File: config.mk
export PLATFORM = asap7
export DESIGN_NAME = if_stage
export DESIGN_NICKNAME = d
export VERILOG_FILES = /design/src/rtl/if_stage.sv
export SDC_FILE = /design/constraint.sdc
export NUM_CORES = 1
export LEC_CHECK = 0
export CELL_PAD_IN_SITES_DETAIL_PLACEMENT = 1
export CELL_PAD_IN_SITES_GLOBAL_PLACEMENT = 2
export CORE_MARGIN = 0.75
export CORE_UTILIZATION = 38
export CORNER = BC
export CTS_CLUSTER_DIAMETER = 40
export CTS_CLUSTER_SIZE = 25
export DETAILED_ROUTE_END_ITERATION = 7
export DONT_BUFFER_PORTS = 1
export HOLD_SLACK_MARGIN = 15.0
export PLACE_DENSITY_LB_ADDON = 0.1
export RECOVER_POWER = 25
export SLEW_MARGIN = 40
export SYNTH_ARGS = -nofsm -noshare
export SYNTH_HDL_FRONTEND = slang
export SYNTH_SLANG_ARGS = --single-unit
File: constraint.sdc
# times in ps, capacitances in fF
create_clock -name clk -period 310 [get_ports clk]
set_clock_uncertainty 5 [all_clocks]
set_input_delay 62 -clock clk [delete_from_list [all_inputs] [get_ports clk]]
set_output_delay 62 -clock clk [all_outputs]
set_load 5 [all_outputs]
File: src/rtl/if_stage.sv
// if_stage: instruction-fetch stage with PC register, IF/ID pipeline register and fetch counter
//   clk, rst            : clock, synchronous active-high reset
//   stall               : hold PC and IF/ID
//   redirect            : load redirect_pc (word-aligned) and squash IF/ID; beats stall
//   redirect_pc         : redirect target byte address
//   imem_rdata          : instruction word from the combinational ROM at imem_addr
//   imem_addr, pc       : current fetch address (register output)
//   if_id_instr/pc4     : latched instruction and its PC+4 (zero when squashed)
//   if_id_valid         : IF/ID holds a real instruction
//   fetch_count         : instructions accepted into IF/ID, wraps
module if_stage #(
  parameter logic [31:0] RESET_PC = 32'h0000_0000,
  parameter int CNT_W = 16
) (
  input  logic             clk,
  input  logic             rst,
  input  logic             stall,
  input  logic             redirect,
  input  logic [31:0]      redirect_pc,
  input  logic [31:0]      imem_rdata,
  output logic [31:0]      imem_addr,
  output logic [31:0]      pc,
  output logic [31:0]      if_id_instr,
  output logic [31:0]      if_id_pc4,
  output logic             if_id_valid,
  output logic [CNT_W-1:0] fetch_count
);
  logic [31:0] pc_q, pc_d, instr_q, instr_d, pc4_q, pc4_d, pc_plus4;
  logic valid_q, valid_d;
  logic [CNT_W-1:0] cnt_q, cnt_d;
  assign pc_plus4 = pc_q + 32'd4;
  always_comb begin
    pc_d    = redirect ? {redirect_pc[31:2], 2'b00} : stall ? pc_q : pc_plus4;
    instr_d = redirect ? 32'h0 : stall ? instr_q : imem_rdata;
    pc4_d   = redirect ? 32'h0 : stall ? pc4_q : pc_plus4;
    valid_d = redirect ? 1'b0 : stall ? valid_q : 1'b1;
    cnt_d   = (redirect || stall) ? cnt_q : cnt_q + CNT_W'(1);
  end
  always_ff @(posedge clk) begin
    if (rst) begin
      pc_q    <= RESET_PC;
      instr_q <= 32'h0;
      pc4_q   <= 32'h0;
      valid_q <= 1'b0;
      cnt_q   <= '0;
    end else begin
      pc_q    <= pc_d;
      instr_q <= instr_d;
      pc4_q   <= pc4_d;
      valid_q <= valid_d;
      cnt_q   <= cnt_d;
    end
  end
  assign pc          = pc_q;
  assign imem_addr   = pc_q;
  assign if_id_instr = instr_q;
  assign if_id_pc4   = pc4_q;
  assign if_id_valid = valid_q;
  assign fetch_count = cnt_q;
endmodule
==> out/metrics.cfg, run 1 <==
[logic_synthesis]
syn_inst=666
synth.cell_area_um2=78.8
ys_types=29
synth_warn=1
synth_seq_area_share=0.403
ys_seq_elements=109
synth.avg_cell_area_um2=0.118

[floorplan]
effective_utilization_at_floorplan=0.384
design.core.area_um2=206
fp.dieArea_um2=253
placementRows=53
chipWidth_um=15.9
floorplan.io_pins=213
die_h_um=15.9

[cts]
cts_buffer_depth=2
cts.repair_timing.setup_buffer_count=0
cts.sink_count=109
htreeDepth=3
cts_root_buf=BUFx4_ASAP7_75t_R
tritoncts.num_buffers=9
cts.clk_slew.worst_paths_ps=24
worstSkewPairLatency_ps=52
post_cts_resized=0
cts_tree=built

[global_routing]
grt_start_max_net_pins=102
globalRoutem2Util=0.184
gr-usage-m4=0.0456
grt_util_all_layers=0.0855
gr-total-overflow=0
use_m3=0.163
grt_pass1_wl_mm=2.68
first_global_vias=5175
globalRoute.busiestLayer=M2

[timing]
achievable-frequency_mhz=3360
timing_hold_violations_final=0
layout_min_cycle_time_ps=298
setup-violations-final=0
fin_setup_tns_ps=0
worst_slew_pin_slew_ps=194
final-max-slew-violation-count=0
slew_headroom=0.395
grt_setup_unrepaired=no
period_utilization_post_route=0.961

[routing]
dr.first_iter.drc_count=77
ant_nets=0
drc_errors=0
drt-vias-per-instance=6.99
detail_route.wirelength.m2_um=696
first_pass_iters=4
m3_wirelength_um=795
wl_mm=1.78
routedWlPerCell_um=2.35
wl_m4_um=192
vias=5285

[power]
power.static_leakage_nw=50.5
finalPower_mw=1.04
power.ir.vdd_worst_v=0.00311
pwr_density_cell_mw_per_mm2=12700

[final_layout]
final_cell_mix=INVx1_ASAP7_75t_R (116), DFFHQNx1_ASAP7_75t_R (109), OR2x2_ASAP7_75t_R (47)
drive_above_1_share=0.360
syn_to_final_growth_pct=3.40
post_route_cell_area_um2=81.5
antennaDiodeCount=0
final_util=0.397
nNetsFinal=713
final_cell_count_no_fill=756
mostFrequentLayoutCell=INVx1_ASAP7_75t_R

[critical_path]
path_class=primary input to register
critical_path.reg2reg.endpoint=imem_addr[26]$_SDFFE_PP0P_
worst_ep_arrival_time_ps=336
setup.reg_to_reg.worst_slack_ps=37
timing.critical_path.required_ps=348
crit_path_max_fanout=101
rr_worst_depth=8
critPathLaunchType=primary input
setup.worst_path.start=stall
critical_path.endpoint_type=register
worst_setup_path_endpoint=fetch_count[15]$_SDFFE_PP0N_
reg2reg_from=imem_addr[5]$_SDFFE_PP0P_

[placed_design]
detailed_place.area_um2=77.6
numPlacedInstances=713
place.port_buffers=0
gp_routability_congestion=0.537
dp.final_hpwl_mm=1.24

[outcome]
run_status=completed

[flow_run]
count_of_max_cap_constraint_violations=0

[hold_path]
hp-class=primary input to register

[where the power goes]
part           switching (mW)  internal [mW]  total, mW
clock network           0.201         0.0927      0.294
logic                   0.109         0.0697      0.179
registers              0.0168          0.550      0.566
[worst min-delay path by stage]
stage,start,to,slack [ps],cells after the start
floorplan,if_id_pc4[24]$_SDFFE_PP0N_,if_id_pc4[24]$_SDFFE_PP0N_,38,2
global placement,if_id_pc4[24]$_SDFFE_PP0N_,if_id_pc4[24]$_SDFFE_PP0N_,39,2
detailed placement,if_id_pc4[24]$_SDFFE_PP0N_,if_id_pc4[24]$_SDFFE_PP0N_,40,2
CTS,redirect_pc[12],imem_addr[12]$_SDFFE_PP0P_,15,2
global route,redirect,imem_addr[3]$_SDFFE_PP0P_,17,2
finish,redirect_pc[25],imem_addr[25]$_SDFFE_PP0P_,18,3
[cells in the mapped netlist (all sizes together)]
master  count  area share
INV       116       0.064
DFFHQN    109        0.40
BUF        78       0.074
OR2        47       0.052
AND2       40       0.044
AO21       39       0.043
OA211      38       0.056
OA21       36       0.047
AND3       32       0.036
OR3        29       0.032
NAND2      24       0.027
OAI21      16       0.024
XNOR2      14       0.028
NOR2       11       0.012
OR4         9       0.012
AO32        8       0.012
AOI21       5      0.0074
AO221       4      0.0074
OR5         4      0.0059
AOI221      2      0.0052
AND4        1      0.0013
AO22        1      0.0017
AOI211      1      0.0022
TIELO       1     0.00055
XOR2        1      0.0020
[per-layer routing]
layer,up-vias,share of wire
M4,146,0.11
M7,-,0
M2,2766,0.39
M3,304,0.45
M6,0,0
M5,0,0.052
M1,2069,-
[kinds of logic after synthesis]
group | Yosys count | synth area share
compound gates | 150 | 0.205
xor+xnor | 15 | 0.0305
other cells | 1 | 0.000555
flops | 109 | 0.403
buf+inv | 194 | 0.138
simple gates | 197 | 0.222
[worst max-delay path, cell delays in order]
cell and delay, ps:
OR5x1_ASAP7_75t_R 68, OR5x1_ASAP7_75t_R 47, OR4x1_ASAP7_75t_R 38, OR3x1_ASAP7_75t_R 26, XNOR2x2_ASAP7_75t_R 22, AND2x2_ASAP7_75t_R 14
[stage by stage]
| step | hold slack (ps) | worst slack (ps) |
|---|---|---|
| after floorplan | 38.1 | 25.4 |
| after global placement | 39.5 | 33.5 |
| final | 18.4 | 12.1 |
| after detailed placement | 40.3 | 31.3 |
| after CTS | 15.2 | 39.0 |
| after global routing | 16.8 | 29.6 |
[area by class of cell]
| type | instances | area (um2) |
|---|---|---|
| fillers | 1306 | 124 |
| multi-input cells | 362 | 36.1 |
| flip-flops and latches | 109 | 31.8 |
| inverters | 116 | 5.07 |
| repair buffers | 41 | 3.12 |
| well taps | 106 | 3.09 |
| clock inverters | 6 | 1.08 |
| clock buffers | 10 | 0.991 |
| tie cells | 6 | 0.262 |
[registers in the layout (all words and copies together) (netlist names)]
register and count:
if_id_instr 32, if_id_pc4 30, imem_addr 30, fetch_count 16
if_id_valid 1
[timing repair]
action / 4_1_cts / 5_1_grt
hold buffers: 21 / 6
setup endpoints to repair: 0 / 0
endpoints found under the hold margin: 20 / 6
Power figures use the tool's default switching activity.
==> run 2: changes to the inputs <==
--- a/config.mk
+++ b/config.mk
@@ -7,7 +7,6 @@
 export LEC_CHECK = 0
 export CELL_PAD_IN_SITES_DETAIL_PLACEMENT = 1
 export CELL_PAD_IN_SITES_GLOBAL_PLACEMENT = 2
-export CORE_MARGIN = 0.75
 export CORE_UTILIZATION = 38
 export CORNER = BC
 export CTS_CLUSTER_DIAMETER = 40
==> constraint.sdc (replaced) <==
# times in ps, capacitances in fF
create_clock -name clk -period 310 [get_ports clk]
set_clock_uncertainty 5 [all_clocks]
set_input_delay 15.5 -clock clk [delete_from_list [all_inputs] [get_ports clk]]
set_output_delay 15.5 -clock clk [all_outputs]
set_load 5 [all_outputs]
==> run 2 against run 1 <==
  * Die area up 6.4%
  * Design area is 19% higher
  * Setup slack improved by 6.5 ps
  * Clock-buffer cell count fell by 1
  * Utilization up 7.4 points
  * Sequential cell count did not move
  * Wire length is 17% higher
  * Cell count is 27% higher
  * Register-to-register slack worse by 18 ps
  * Critical path depth rose by 3
  * Highest routed layer unchanged
  * Maximum frequency is 2.2% higher
==> out/metrics.cfg, run 2 (synthesis gave the netlist of run 1 again) <==
[timing]
grt_setup_unrepaired=no
period_utilization_post_route=0.940
layout_min_cycle_time_ps=291
timing_hold_violations_final=0
achievable-frequency_mhz=3430
final-max-slew-violation-count=0
setup-violations-final=0
worst_slew_pin_slew_ps=163
fin_setup_tns_ps=0
slew_headroom=0.492

[outcome]
run_status=completed

[hold_path]
min-delay-start=redirect_pc[6]
hp-class=primary input to register

[final_layout]
fillCellCount=1482
nNetsFinal=919
mostFrequentLayoutCell=BUFx2_ASAP7_75t_R
multiInputGateArea_um2=36.1
antennaDiodeCount=0
drive_above_1_share=0.513
flip_flop_count_of_the_largest_register_all_copies_and_words_added=32
final_cell_mix=BUFx2_ASAP7_75t_R (238), INVx1_ASAP7_75t_R (116), DFFHQNx1_ASAP7_75t_R (109)
register_area_um2=31.8
post_route_cell_area_um2=96.6
syn_to_final_growth_pct=22.6

[critical_path]
worst_ep_arrival_time_ps=337
setup.worst_path.start=imem_addr[6]$_SDFFE_PP0P_
critPathLaunchType=register
path_class=register to register
critical_path.endpoint_type=register
crit_path_max_fanout=10
timing.critical_path.required_ps=356
reg2reg_from=imem_addr[6]$_SDFFE_PP0P_

[global_routing]
use_m3=0.174
grt_start_max_net_pins=98
grt_util_all_layers=0.0889
gr-total-overflow=0
first_global_vias=5899
gr-usage-m4=0.0412
grt_pass1_wl_mm=3.00
globalRoutem2Util=0.186
globalRoute.busiestLayer=M2

[power]
pwr_density_cell_mw_per_mm2=11500
power.ir.vdd_worst_v=0.00331
power.static_leakage_nw=60.9

[cts]
worstSkewPairLatency_ps=51
cts_buffer_depth=2
cts.sink_count=109
cts.clk_slew.worst_paths_ps=25
htreeDepth=3
cts_tree=built
cts_root_buf=BUFx4_ASAP7_75t_R
tritoncts.num_buffers=9

[flow_run]
count_of_max_cap_constraint_violations=0

[placed_design]
detailed_place.area_um2=77.3
gp_routability_congestion=0.546
place.port_buffers=0
dp.final_hpwl_mm=1.27

[floorplan]
die_h_um=16.4
floorplan.io_pins=213
placementRows=53
design.core.area_um2=206
chipWidth_um=16.4
fp.dieArea_um2=269
effective_utilization_at_floorplan=0.384

[routing]
first_pass_iters=4
vias=6357
ant_nets=0
drc_errors=0
routedWlPerCell_um=2.16
wl_mm=2.08
drt-vias-per-instance=6.61
dr.first_iter.drc_count=146

==> run 2: cell types whose count changed in the layout (fill, tap and decap cells not counted) <==
cell	change
BUFx6f_ASAP7_75t_R	+1
BUFx3_ASAP7_75t_R	-2
BUFx2_ASAP7_75t_R	+205
CKINVDCx5p33_ASAP7_75t_R	-1
BUFx8_ASAP7_75t_R	+1
CKINVDCx6p67_ASAP7_75t_R	+1
==> run 2: repair_timing <==
item	CTS	global route
hold endpoints to repair	105	42
hold buffers	146	91
setup buffers	0	0
==> run 2: path summary, 6_finish.rpt <==
kind	endpoint	slack (ps)	cells after the start
max	imem_addr[24]$_SDFFE_PP0P_	19	9
min	imem_addr[6]$_SDFFE_PP0P_	18	6
max reg2reg	imem_addr[24]$_SDFFE_PP0P_	19	9
min reg2reg	if_id_pc4[24]$_SDFFE_PP0N_	40	2
==> run 2: report_power, final <==
part | total (mW) | switching, mW | internal, mW
logic | 0.250 | 0.136 | 0.114
clock network | 0.295 | 0.205 | 0.0898
registers | 0.568 | 0.0180 | 0.550
==> run 2: metal layers <==
layer,vias to the layer above,routed length (um),part of all wire
M3,371,999,0.48
M7,-,0,0
M5,0,106,0.051
M1,2480,-,-
M2,3362,758,0.36
M4,144,214,0.10
M6,0,0,0
==> run 2: worst max-delay path, cell delays in order (launching register included) <==
cell	delay, ps
DFFHQNx1_ASAP7_75t_R	54
OR5x1_ASAP7_75t_R	41
OR4x1_ASAP7_75t_R	32
OR4x1_ASAP7_75t_R	36
BUFx3_ASAP7_75t_R	25
OR3x1_ASAP7_75t_R	26
AO21x1_ASAP7_75t_R	17
OA211x2_ASAP7_75t_R	26
BUFx2_ASAP7_75t_R	14
BUFx2_ASAP7_75t_R	13
==> run 2: stage by stage <==
step | std cells | setup WS, ps | power [mW] | util | hold WS [ps]
6_report | 961 | 18.6 | 1.11 | 0.470 | 17.6
2_1_floorplan | 671 | 39.2 | 0.768 | - | 13.4
5_1_grt | 961 | 11.8 | 1.15 | 0.470 | 14.9
3_3_place_gp | 709 | 43.4 | 0.756 | 0.376 | 8.35
4_1_cts | 870 | 31.3 | 1.10 | 0.438 | -22.4
3_5_place_dp | 709 | 42.9 | 0.757 | 0.376 | 8.18
==> run 2: cell type report <==
type,count,area share
tie cells,6,0.00272
flip-flops and latches,109,0.329
repair buffers,247,0.189
multi-input cells,362,0.374
clock buffers,9,0.00951
well taps,106,0.0320
clock inverters,6,0.0115
inverters,116,0.0525
